`src/rtl/seven_seg_pkg.sv`:
```
// Shared types and the hex-to-segment table for the seven-segment scanner.
// Segment order is {g,f,e,d,c,b,a}, active-high.
package seven_seg_pkg;

  typedef logic [6:0] seg_t;

  localparam seg_t SEG_BLANK = 7'h00;

  localparam logic [15:0][6:0] HEX_SEG = {
    7'h71, 7'h79, 7'h5E, 7'h39,
    7'h7C, 7'h77, 7'h6F, 7'h7F,
    7'h07, 7'h7D, 7'h6D, 7'h66,
    7'h4F, 7'h5B, 7'h06, 7'h3F
  };

  function automatic seg_t hex_to_seg(input logic [3:0] nibble);
    return HEX_SEG[nibble];
  endfunction

endpackage

```
`src/rtl/seven_seg_hex_decoder.sv`:
```
// Combinational hex digit to active-high segment pattern, with blanking.
// Blanked digits produce SEG_BLANK regardless of the nibble.
module seven_seg_hex_decoder
  import seven_seg_pkg::*;
(
  input  logic [3:0] nibble,
  input  logic       blank,
  output seg_t       seg
);

  always_comb begin
    seg = blank ? SEG_BLANK : hex_to_seg(nibble);
  end

endmodule

```
`src/rtl/seven_seg_scan_driver.sv`:
```
// Multiplexed N-digit seven-segment scanner with guard gap and frame-shadowed inputs.
// Optional PWM brightness gate when SEVEN_SEG_BRIGHTNESS_EN is defined.
module seven_seg_scan_driver
  import seven_seg_pkg::*;
#(
  parameter  int NUM_DIGITS     = 4,
  parameter  int REFRESH_CYCLES = 200_000,
  parameter  int GUARD_CYCLES   = 256,
  parameter  int ACTIVE_LOW     = 1,
  localparam int IDX_W = (NUM_DIGITS > 1) ? $clog2(NUM_DIGITS) : 1
) (
  input  logic                    clk,
  input  logic                    reset,
  input  logic [4*NUM_DIGITS-1:0] value,
  input  logic [NUM_DIGITS-1:0]   digit_en,
  input  logic [NUM_DIGITS-1:0]   dp_in,
`ifdef SEVEN_SEG_BRIGHTNESS_EN
  input  logic [3:0]              brightness,
`endif
  output logic [6:0]              seg,
  output logic                    dp,
  output logic [NUM_DIGITS-1:0]   an,
  output logic [IDX_W-1:0]        digit_idx,
  output logic                    frame_done
);

  localparam int CNT_W =
    (REFRESH_CYCLES > 1) ? $clog2(REFRESH_CYCLES) : 1;
  localparam logic POL = (ACTIVE_LOW != 0);

  logic [CNT_W-1:0]              slot_cnt;
  logic [NUM_DIGITS-1:0][3:0]    sh_val;
  logic [NUM_DIGITS-1:0]         sh_en;
  logic [NUM_DIGITS-1:0]         sh_dp;
  logic                          slot_end;
  logic                          frame_end;
  logic                          gate;
  logic                          guard;
  logic [NUM_DIGITS-1:0]         an_on;
  seg_t                          dec_seg;

  assign slot_end  = (slot_cnt == CNT_W'(REFRESH_CYCLES - 1));
  assign frame_end = slot_end
                   && (digit_idx == IDX_W'(NUM_DIGITS - 1));
  assign guard     = (slot_cnt < CNT_W'(GUARD_CYCLES));

`ifdef SEVEN_SEG_BRIGHTNESS_EN
  logic [3:0] pwm_cnt;

  always_ff @(posedge clk or posedge reset) begin
    if (reset) begin
      pwm_cnt <= 4'd0;
    end else begin
      pwm_cnt <= pwm_cnt + 4'd1;
    end
  end

  assign gate = (pwm_cnt <= brightness);
`else
  assign gate = 1'b1;
`endif

  always_comb begin
    an_on = '0;
    if (!guard && sh_en[digit_idx] && gate) begin
      an_on[digit_idx] = 1'b1;
    end
  end

  seven_seg_hex_decoder u_dec (
    .nibble (sh_val[digit_idx]),
    .blank  (!sh_en[digit_idx]),
    .seg    (dec_seg)
  );

  // Inputs are captured only on the frame wrap so a frame never tears.
  always_ff @(posedge clk or posedge reset) begin
    if (reset) begin
      slot_cnt   <= '0;
      digit_idx  <= '0;
      sh_val     <= '0;
      sh_en      <= '0;
      sh_dp      <= '0;
      frame_done <= 1'b0;
    end else begin
      frame_done <= frame_end;
      if (slot_end) begin
        slot_cnt <= '0;
        if (frame_end) begin
          digit_idx <= '0;
          sh_val    <= value;
          sh_en     <= digit_en;
          sh_dp     <= dp_in;
        end else begin
          digit_idx <= digit_idx + 1'b1;
        end
      end else begin
        slot_cnt <= slot_cnt + 1'b1;
      end
    end
  end

  always_ff @(posedge clk or posedge reset) begin
    if (reset) begin
      seg <= {7{POL}};
      dp  <= POL;
      an  <= {NUM_DIGITS{POL}};
    end else begin
      seg <= dec_seg ^ {7{POL}};
      dp  <= sh_dp[digit_idx] ^ POL;
      an  <= an_on ^ {NUM_DIGITS{POL}};
    end
  end

endmodule
```
`config.mk`:
```
export PLATFORM = asap7
export DESIGN_NAME = seven_seg_scan_driver
export DESIGN_NICKNAME = d
export VERILOG_FILES = /design/src/rtl/seven_seg_pkg.sv /design/src/rtl/seven_seg_hex_decoder.sv /design/src/rtl/seven_seg_scan_driver.sv
export SDC_FILE = /design/constraint.sdc
export NUM_CORES = 1
export LEC_CHECK = 0
export BUFFER_PORTS_ARGS = -buffer_cell BUFx4_ASAP7_75t_R
export CELL_PAD_IN_SITES_DETAIL_PLACEMENT = 1
export CELL_PAD_IN_SITES_GLOBAL_PLACEMENT = 2
export CORE_MARGIN = 0.75
export CORE_UTILIZATION = 43
export CORNER = WC
export DETAILED_ROUTE_END_ITERATION = 8
export PLACE_DENSITY = 0.95
export SLEW_MARGIN = 20
export SYNTH_ARGS = -nofsm -noshare
export SYNTH_HDL_FRONTEND = slang
export SYNTH_SLANG_ARGS = --single-unit
```
`constraint.sdc`:
```
# times in ps, capacitances in fF
create_clock -name clk -period 770 [get_ports clk]
set_input_delay 38.5 -clock clk [delete_from_list [all_inputs] [get_ports clk]]
set_output_delay 38.5 -clock clk [all_outputs]
set_load 1 [all_outputs]
```
# After elaboration in Yosys (flattened, before gate mapping)

Memories as Yosys holds them, arrays and structs flattened.
Cells that the tools add are included.
W data, S select, Z words.

Bits in latches: 0
Memories kept: 1
Bits in read-only memories: 112
Input port bits: 26
Register bits after elaboration: 57
Memory bits (writable): 0

Memories:

| memory           | words | bits a word | rd ports | clocked after Yosys merged registers in | write ports | line                | RTL |
|---|---|---|---|---|---|---|---|
| (name not given) | 16    | 7           | 1        | 0                                       | 0           | seven_seg_pkg.sv:17 | `return HEX_SEG[nibble];` |

Muxes and demuxes: 13
Shifts and indexed selects: 0
Bitwise logic cells: 3
Add/sub/neg operators: 2
Equal/unequal tests: 2
$lt $le $gt $ge: 4
Reductions and logical operators: 5
Div/mod/pow operators: 0
Multiply operators: 0

Operators with widths:

| cell                    | count |
|---|---|
| $add A18 B1 Y18 const B | 1 |
| $eq A18 B18 Y1 const B  | 1 |
| $lt A18 B9 Y1 const B   | 1 |
| $mux W18                | 1 |
| $mux W7                 | 2 |
| $bmux W4 S2             | 1 |
| $mux W4                 | 2 |
| $not A7 Y7              | 1 |
| $lt A4 B5 Y1 const B    | 1 |
| $bmux W1 S2             | 2 |
| $not A4 Y4              | 1 |
| $logic_and A1 B1 Y1     | 3 |
| $lt A2 B3 Y1 const B    | 1 |
| $mux W1                 | 3 |
| $add A2 B1 Y2 const B   | 1 |
| $demux W1 S2            | 1 |
| $eq A2 B2 Y1 const B    | 1 |
| $ge A2 B1 Y1 const B    | 1 |
| $mux W2                 | 1 |
| $reduce_and A2 Y1       | 1 |
| $logic_not A1 Y1        | 1 |
| $not A1 Y1              | 1 |

# Logic depth before layout (Yosys ltp)

Gate-level depths: netlist (run 1).

Word-level depth: 6
Gate-level depth with buffers: 7
Mapped depth without buffers: 5

# By module

From an unflattened synthesis (run 1), not the netlist that was laid out.

Cell total of the unflattened synthesis: 293
Area, all modules: 44.075 sq um

By module, submodules not included:

| module                | instances | cells each | area an instance (sq um) |
|---|---|---|---|
| seven_seg_scan_driver | 1         | 249        | 39.716 |
| seven_seg_hex_decoder | 1         | 44         | 4.359 |

# Least setup slack after synthesis (run 1)

OpenSTA, ideal clock, no wires.

Kind: register -> register
Start point: reg slot_cnt[0]
End point: reg sh_val[11] (netlist bit)
Stages on the path, launching flop included: 7
Library setup time: 34.0 ps
Data required time: 736.0 ps
Setup slack: 286.5 ps
Period minus slack after synthesis: 483.5 ps
Arrival: 449.5 ps
Cells stage by stage: DFFASRHQNx1 > OR5x2 > OR2x2 > OR5x1 > BUFx2 > NAND2x1 > OA21x2

Word-level cells in the longest chain between the ends: 3

RTL lines:

| element                                | line                        | RTL |
|---|---|---|
| from (decl)                            | seven_seg_scan_driver.sv:31 | `logic [CNT_W-1:0] slot_cnt;` |
| from (signal assigned)                 | seven_seg_scan_driver.sv:98 | `slot_cnt <= slot_cnt + 1'b1;` |
| $eq A18 B18 Y1 (*)                     | seven_seg_scan_driver.sv:42 | `assign slot_end = (slot_cnt == CNT_W'(REFRESH_CYCLES - 1));` |
| $logic_and A1 B1 Y1                    | seven_seg_scan_driver.sv:44 | `&& (digit_idx == IDX_W'(NUM_DIGITS - 1));` |
| $reduce_and A2 Y1 (no source line) (*) | -                           |  |
| to (signal assigned)                   | seven_seg_scan_driver.sv:91 | `sh_val <= value;` |
| to (decl)                              | seven_seg_scan_driver.sv:32 | `logic [NUM_DIGITS-1:0][3:0] sh_val;` |

Mark *: on every way between the ends. The rest lies on a longest branch, timed or not.
A chain may end at the register's enable or synchronous reset.

# Worst setup path after layout (run 1)

Start point: reg slot_cnt[0]
End point: reg sh_val[5] (netlist bit)

The elaborated chain is that of the path after synthesis.

==> metrics, run 1 <==
worst hold margin 10.37 ps; Ports 41; Iter 0 DRT Violations 43; Worst Hold Path EP sh_val[14]; VDD IR max 0.6803 mV; Distinct cells, synth 33; Ys Warns 1; clk root buf BUFx2; commonest register cell after synthesis DFFASRHQNx1; Area growth syn-to-layout 27.98%; share of layout cells above drive strength 1 40.71%; TNS Setup 0 ps; Max Clk Rate 1.780 GHz; Synth Register Bits 57; DR WL/cell 1.609 microns; Critical Path RT 835 ps; Setup Crit Path Kind reg2reg; flop2flop setup slack 208 ps; DPL Wire Length 511.2 microns; GRT Total Usage 7.830%; final setup violating endpoints 0; mapped cell area 41.01 sq um; final WL 745 microns; arrival time worst endpoint 627 ps; die width 11.27 microns; period utilisation layout 72.95%; Hold Path Depth 3; largest net degree at the start of global routing 50; max-slew violations 0; R2R depth 6; DR vias 2779; global-route wire length before repair 1267 microns; IO Port Bufs 40; Mapped Cells 262; Max-Cap Viols 0; Slew HR 28.33%; clock latency on the worst-skew pair 92 ps; Final Cell Area 52.49 sq um; startpoint types flop; CTS tree done; Final Skew 7.665 ps; worst hold-check path type in2reg; crit-path max FO 49; clock slew at reported path FFs 45 ps; Async SR Flop Fraction 100.0%; initial core utilization 44.65%; Seq/Total Area, Yosys 52.68%; final non-filler cell total 463; Leakage 612.8 nW; P per Cell Area 1881 nW/um^2; ANT nets after route 0; Core Rows 35; DRC 0; H-tree levels 3; Nets 414; Max Buffers Root-to-Sink 2; number of diodes 0; post-CTS setup buffers 0; RSZ-0062 raised after global routing no; vias per cell 6.002; Final min period 561.7 ps; status completed; Die Y 11.27 microns; Final GP Congestion 0.5202; final core occ 57.14%; dpl cell area 48.93 sq um; clk sinks 57; DR pass1 iterations 2; R2R Path End sh_val[5]; slew at the pin with the worst max-slew slack 229.3 ps; placed cells 420; Syn Area/Cell 0.1565 sq um; Critical Path Sink Type flop; total gr overflow 0; min-delay src value[14]; CTS Buf Count 9; vias in the first global route 2697; die area 126.9 sq um; Core Area 91.85 sq um; final count of hold timing violations 0; r2r startpoint slot_cnt[0]
-- through the flow --
step	total power [mW]	setup slack, ps
after floorplan	0.04697	286.5
after global placement	0.05008	225.2
after detailed placement	0.05011	220.4
after CTS	0.09895	210.8
after global routing	0.1021	196.0
final	0.09871	208.3
-- synthesized netlist by cell type (3+ instances only) --
master,instances,area share (%)
AND4x1,4,1.0
INVx1,29,3.1
DFFASRHQNx1,57,53
AND2x2,7,1.5
AO21x1,6,1.3
OA211x2,13,3.7
NAND2x1,37,7.9
OAI21x1,3,0.85
NOR2x1,6,1.3
OR3x1,12,2.6
BUFx2,7,1.2
BUFx3,3,0.64
OR4x1,5,1.2
AND3x1,8,1.7
AO211x2,3,1.7
OR2x2,8,1.7
XOR2x2,8,3.1
OA21x2,26,6.5
-- per-layer routing --
layer / part of all wire [%] / wire length (microns) / vias to the layer above / global-route usage [%]
M3: 51 / 381 / 119 / 15.44
M1: - / - / 1080 / -
M6: 0 / 0 / 0 / 0
M4: 7.7 / 57 / 28 / 2.745
M7: 0 / 0 / - / 0
M2: 38 / 282 / 1552 / 17.39
M5: 3.2 / 24 / 0 / 2.953
-- flip-flops by register name, indices dropped and copies added (netlist names) --
| register | count |
|---|---|
| dp | 1 |
| digit_idx | 2 |
| an | 4 |
| sh_dp | 4 |
| slot_cnt | 18 |
| sh_val | 16 |
| sh_en | 4 |
| frame_done | 1 |
| seg | 7 |
-- critical path, stage by stage (launching register included) --
cell         delay, ps
DFFASRHQNx1        125
OR5x2              100
OR2x2               48
OR5x1               70
BUFx3               91
NAND2x1             42
OA21x2              39
-- final cells by class --
class                           count  area (sq um)
Multi-Input combinational cell    164         17.18
Fill cell                         659         39.37
Clock inverter                      1       0.07290
Clock buffer                       15         1.458
Tap cell                           70         2.041
Inverter                           29         1.298
Timing Repair Buffer               70         6.342
Tie cell                           57         2.493
Sequential cell                    57         21.61
-- how the worst max path moves through the flow --
stage	start	to	slack, ps	cells past startpoint
final	slot_cnt[0]	sh_val[5]	208	6
after global routing	slot_cnt[0]	sh_val[7]	196	6
after CTS	slot_cnt[0]	sh_val[3]	211	6
after detailed placement	slot_cnt[0]	sh_val[3]	220	6
after global placement	slot_cnt[0]	sh_val[11]	225	6
after floorplan	slot_cnt[0]	sh_val[11]	287	6
-- power breakdown --
part,switching [mW],total [mW],internal [mW]
clock,0.0239,0.0482,0.0243
sequential,0,0.0426,0.0425
combinational,0.00381,0.00790,0.00362
total,0.0277,0.0987,0.0704
-- repair_timing --
action | CTS | global route
endpoints found under the setup margin | 0 | 0
resized for setup | 0 | 0
hold buffers | 24 | 1
hold endpoints to repair | 24 | 13
-- cell usage in the layout (no fill, tap or decap), drive strengths merged --
| cell type | n |
|---|---|
| NOR3 | 1 |
| AND5 | 2 |
| AND4 | 4 |
| OA21 | 26 |
| AOI21 | 1 |
| OAI21 | 3 |
| OR4 | 6 |
| AO211 | 3 |
| AO221 | 2 |
| OR2 | 9 |
| DFFASRHQN | 57 |
| OR3 | 13 |
| XOR2 | 8 |
| AND2 | 7 |
| OA211 | 13 |
| TIEHI | 57 |
| BUF | 85 |
| NOR2 | 6 |
| INV | 30 |
| AO21 | 7 |
| OR5 | 3 |
| AND3 | 8 |
| NAND2 | 37 |
| XNOR2 | 2 |
| AOI211 | 2 |
| MAJ | 1 |
-- logic make-up (layout without fill, tap and decap cells) --
group,Yosys count,count (layout),share of synthesized area (%)
and+or+nand+nor,96,96,21.54
AOI/OAI and AO/OA,57,57,16.10
other,1,57,0.1066
DFF,57,57,52.68
xor gates and xnor gates,10,10,3.910
buffers and inverters,40,115,5.332
adders and majority gates,1,1,0.3199
No activity file was read; power rests on OpenSTA's default activity.
==> inputs of run 2 (changes only) <==
CORE_UTILIZATION = 40   (was 43)
PLACE_DENSITY = 0.93   (was 0.95)
clock period = 570 ps   (was 770 ps; I/O delays follow)
==> metrics, run 2 (same netlist as run 1, synthesis figures left out) <==
status completed; DR vias 2907 (+4.6%); worst hold margin 8.070 ps (-2.300 ps); Max Buffers Root-to-Sink 2 (unchanged); Top Metal Used M5; final non-filler cell total 493 (+6.5%); Final Skew 8.108 ps (+0.4426 ps); vias in the first global route 2965 (+9.9%); Die Y 11.63 microns (+3.2%); initial core utilization 40.66% (-4.0 points); largest net degree at the start of global routing 50 (unchanged); H-tree levels 3 (unchanged); Switching Share 28.91% (+0.89 points); total gr overflow 0 (unchanged); P per Cell Area 2585 nW/um^2 (+37%); GRT Total Usage 7.939% (+0.11 points); clock slew at reported path FFs 48 ps (+3 ps); filler instances 718 (+9.0%); Area growth syn-to-layout 33.24%; r2r startpoint slot_cnt[0]; share of layout cells above drive strength 1 44.39% (+3.7 points); Critical Path Sink Type flop; most common cell after layout, fill and taps aside BUFx2; post-CTS setup buffers 0 (unchanged); M4 wire length 56 microns (-1.8%); crit path launch slot_cnt[0]; Final Cell Area 54.65 sq um (+4.1%); clock latency on the worst-skew pair 94 ps (+2 ps); final WL 821 microns (+10%); clk sinks 57 (unchanged); startpoint types flop; placed cells 428 (+1.9%); global-route wire length before repair 1368 microns (+8.0%); CTS tree done; DR WL/cell 1.665 microns (+3.5%); post-CTS sizing 0 (unchanged); routed length on M3 450 microns (+18%); Sequential Power Share 40.7% (-2.5 points); max-slew violations 0 (unchanged); Pint 99.77 uW (+42%); max reg flops 18 (unchanged); Setup Crit Path Kind reg2reg; Slew HR 33.20% (+4.9 points); Ports 41 (unchanged); clk root buf BUFx2; DRC 0 (unchanged); VDD IR max 1.044 mV (+53%); final core occ 54.17% (-3.0 points); Iter 0 DRT Violations 34 (-21%); DR pass1 iterations 4 (+2); vias per cell 5.897 (-1.8%); CTS Buf Count 9 (unchanged); dpl cell area 49.41 sq um (+0.98%); Largest Register slot_cnt; RSZ-0062 raised after global routing no; slew at the pin with the worst max-slew slack 213.8 ps (-15.59 ps); die width 11.63 microns (+3.2%); Leakage 642.9 nW (+4.9%); worst hold-check path type in2async; Combinational Power Share 9.1% (+1.1 points); arrival time worst endpoint 582 ps (-45 ps); pre-CTS worst setup slack 62.79 ps (-157.6 ps); crit-path max FO 49 (unchanged); IO Port Bufs 40 (unchanged); Top Registers slot_cnt (18), sh_val (16), seg (7); DPL Wire Length 516.8 microns (+1.1%); Critical Path RT 637 ps (-198 ps); final setup violating endpoints 0 (unchanged); Final min period 515.2 ps (-46.46 ps); number of diodes 0 (unchanged); Final GP Congestion 0.5145 (-1.1%); Core Area 100.9 sq um (+9.8%); Max-Cap Viols 0 (unchanged); ANT nets after route 0 (unchanged); final count of hold timing violations 0 (unchanged); Core Rows 37 (+5.7%); Overall Power 141.3 uW (+43%); Max Clk Rate 1.941 GHz (+9.0%); hold buffers post-CTS 49 (+100%); die area 135.1 sq um (+6.5%); most frequent cells in the layout 63 x BUFx2, 57 x DFFASRHQNx1, 57 x TIEHIx1; Nets 440 (+6.3%); Clock power frac 50.2% (+1.4 points); TNS Setup 0 ps (unchanged); M2 Wirelength 291 microns (+3.2%); Net Switching 40.84 uW (+48%); period utilisation layout 90.39% (+17 points); final setup margin 54.76 ps (-153.5 ps)
==> run 2: worst max-delay path: stages (launching register included) <==
cell	delay (ps)
DFFASRHQNx1	124
OR5x2	100
OR2x2	48
OR5x1	75
BUFx6f	59
NAND2x1	34
OA21x2	37
==> run 2: path summary, 6_finish.rpt <==
kind                       depth (start not counted)     endpoint  slack [ps]
setup / recovery                                   6   sh_val[12]          55
hold / removal                                     3     sh_en[0]           8
setup reg to reg                                   6   sh_val[12]          55
hold reg to reg                                    0  slot_cnt[0]          92
max in group asynchronous                          4    sh_val[2]         401
min in group clk                                   4   sh_val[13]          25
==> run 2: layout make-up <==
cell class / instances / area, sq um / area share, %
timing repair buffer: 96 / 8.252 / 15.10
inverter: 29 / 1.298 / 2.375
sequential: 57 / 21.61 / 39.54
tap: 74 / 2.158 / 3.949
multi-input combinational: 164 / 17.18 / 31.43
clock buffer: 13 / 1.443 / 2.641
clock inverter: 3 / 0.2187 / 0.4002
tie: 57 / 2.493 / 4.562
==> run 2: per-layer routing <==
layer	vias to the layer above	track usage, %
M7	-	0
M4	25	1.923
M6	0	0
M5	0	2.823
M3	123	17.66
M2	1627	16.18
M1	1132	-
==> run 2: power by group through the flow <==
stage	combinational, mW	sequential [mW]	clock [mW]
final	0.0128	0.0575	0.0709
after floorplan	0.00382	0.0595	0
after global placement	0.00802	0.0594	0
after detailed placement	0.00807	0.0594	0
after CTS	0.0124	0.0575	0.0715
after global routing	0.0137	0.0574	0.0748
==> inputs of run 3 (changes only) <==
GPL_ROUTABILITY_DRIVEN = 0   (was unset)
SYNTH_HIERARCHICAL = 1   (was unset)
SYNTH_MINIMUM_KEEP_SIZE = 0   (was unset)
==> metrics, run 3 <==
final count of hold timing violations 0 (unchanged); Nets 458 (+4.1%); synth top area cells DFFASRHQNx1 49%, OAI21x1 6.9%, OA21x2 6.5%; DR WL/cell 1.663 microns (-0.15%); Leakage 659.0 nW (+2.5%); DRC 0 (unchanged); DR vias 3136 (+7.9%); share of layout cells above drive strength 1 42.56% (-1.8 points); placed cells 454 (+6.1%); hold buffers post-CTS 43 (-12%); Core Area 107.5 sq um (+6.5%); arrival time worst endpoint 610 ps (+28 ps); final core occ 52.31% (-1.9 points); period utilisation layout 95.34% (+4.9 points); Die Y 12.00 microns (+3.2%); clk root buf BUFx2; largest net degree at the start of global routing 36 (-28%); Top Registers slot_cnt (18), sh_val (16), seg (7); Slew HR 41.03% (+7.8 points); Area growth syn-to-layout 27.56%; global-route wire length before repair 1459 microns (+6.7%); max reg flops 18 (unchanged); Seq/Total Area, Yosys 49.02% (-3.7 points); Critical Path Sink Type flop; clk sinks 57 (unchanged); post-CTS setup buffers 0 (unchanged); Max Buffers Root-to-Sink 2 (unchanged); initial core utilization 41.01% (+0.35 points); Final Skew 10.00 ps (+1.894 ps); area fraction of the dominant cell type after synthesis 49.02% (-3.7 points); final WL 853 microns (+3.9%); CTS tree done; status completed; ANT nets after route 0 (unchanged); Async SR Flop Fraction 100.0% (unchanged); VDD IR max 0.9443 mV (-9.5%); post-CTS sizing 0 (unchanged); CTS Buf Count 9 (unchanged); vias per cell 6.113 (+3.7%); DR pass1 iterations 2 (-2); P per Cell Area 2391 nW/um^2 (-7.5%); startpoint types flop; total gr overflow 0 (unchanged); most frequent cells in the layout 61 x BUFx2, 57 x DFFASRHQNx1, 57 x TIEHIx1; RSZ-0062 raised after global routing no; sequential cell area 21.61 sq um (unchanged); Syn Area/Cell 0.1504 sq um (-3.9%); cell taking the most area after synthesis DFFASRHQNx1; most common cell after layout, fill and taps aside BUFx2; Iter 0 DRT Violations 81 (+140%); Ports 41 (unchanged); final setup violating endpoints 0 (unchanged); area of the multi-input gates 18.59 sq um (+8.2%); number of diodes 0 (unchanged); commonest register cell after synthesis DFFASRHQNx1; Largest Register slot_cnt; crit-path max FO 11 (-78%); TNS Setup 0 ps (unchanged); vias in the first global route 3129 (+5.5%); worst hold-check path type in2reg; clock slew at reported path FFs 50 ps (+2 ps); GRT Total Usage 7.755% (-0.18 points); Critical Path RT 637 ps (about the same); Overall Power 134.4 uW (-4.8%); mapped cell area 44.08 sq um (+7.5%); Mapped Cells 293 (+12%); Setup Crit Path Kind reg2reg; top post-synthesis cells by count 57 x DFFASRHQNx1, 39 x INVx1, 28 x OA21x2; die area 143.9 sq um (+6.5%); H-tree levels 3 (unchanged); filler instances 760 (+5.8%); Final min period 543.4 ps (+28.21 ps); Distinct cells, synth 33 (unchanged); clock latency on the worst-skew pair 96 ps (+2 ps); final non-filler cell total 513 (+4.1%); DPL Wire Length 603.1 microns (+17%); Ys Warns 33 (+32); most frequent cell after synthesis DFFASRHQNx1; Synth Register Bits 57 (unchanged); slew at the pin with the worst max-slew slack 188.7 ps (-25.04 ps); max-slew violations 0 (unchanged); Core Rows 38 (+2.7%); IO Port Bufs 40 (unchanged); Max-Cap Viols 0 (unchanged); Max Clk Rate 1.840 GHz (-5.2%); die width 12.00 microns (+3.2%)
## run 3: kinds of logic (layout without fill, tap and decap cells)
| kind of cell | Yosys count | count (layout) | share of synthesized area [%] |
|---|---|---|---|
| AOI/OAI and AO/OA | 78 | 78 | 19.95 |
| DFF | 57 | 57 | 49.02 |
| buffers and inverters | 62 | 150 | 8.700 |
| xor gates and xnor gates | 13 | 13 | 4.763 |
| and+or+nand+nor | 81 | 81 | 17.17 |
| adders and majority gates | 1 | 1 | 0.2977 |
| other | 1 | 57 | 0.09924 |
## run 3: cell type report
cell class,count,area share (%)
clock buffer,12,2.152
clock inverter,4,0.5187
inverter,41,3.294
tap,76,3.942
multi-input combinational,173,33.07
tie,57,4.435
timing repair buffer,93,14.16
sequential,57,38.43
## run 3: per-layer routing
layer / vias up / wire, microns / GRT usage [%]
M7: - / 0 / 0
M6: 0 / 0 / 0
M5: 0 / 26 / 2.673
M4: 30 / 50 / 2.418
M3: 123 / 449 / 16.19
M2: 1782 / 327 / 16.58
M1: 1201 / - / -
## run 3: power breakdown
group	leakage, nW	internal (mW)	switching [mW]
combinational	514	0.00610	0.00557
clock	23.6	0.0296	0.0352
sequential	122	0.0573	0
## run 3: final timing paths
kind | startpoint | to | slack (ps) | depth (start not counted)
worst max-delay path | digit_idx[0] | seg[0] | 27 | 9
worst min-delay path | value[8] | sh_val[8] | 23 | 4
worst max register to register | digit_idx[0] | seg[0] | 27 | 9
worst min register to register | slot_cnt[0] | slot_cnt[0] | 91 | 0
max in group asynchronous | reset | sh_en[2] | 365 | 5
min in group asynchronous | reset | slot_cnt[2] | 28 | 4
## run 3: per-stage QoR
step / instance area [sq um] / hold WS, ps / setup WS (ps)
5_1_grt: 56.22 / 12.97 / 6.728
3_5_place_dp: 51.58 / 80.80 / 40.16
2_1_floorplan: 46.52 / 43.35 / 55.67
4_1_cts: 56.22 / 19.67 / 28.19
3_3_place_gp: 51.58 / 80.61 / 50.75
6_report: 56.22 / 23.39 / 26.55
## run 3: critical path: stages (launching register included)
cell and delay (ps):
DFFASRHQNx1 126, BUFx2 61, NAND2x1 20, OA211x2 42, AO21x1 71, INVx1 45
AND2x2 48, OR4x1 59, AND4x1 28, INVx1 12
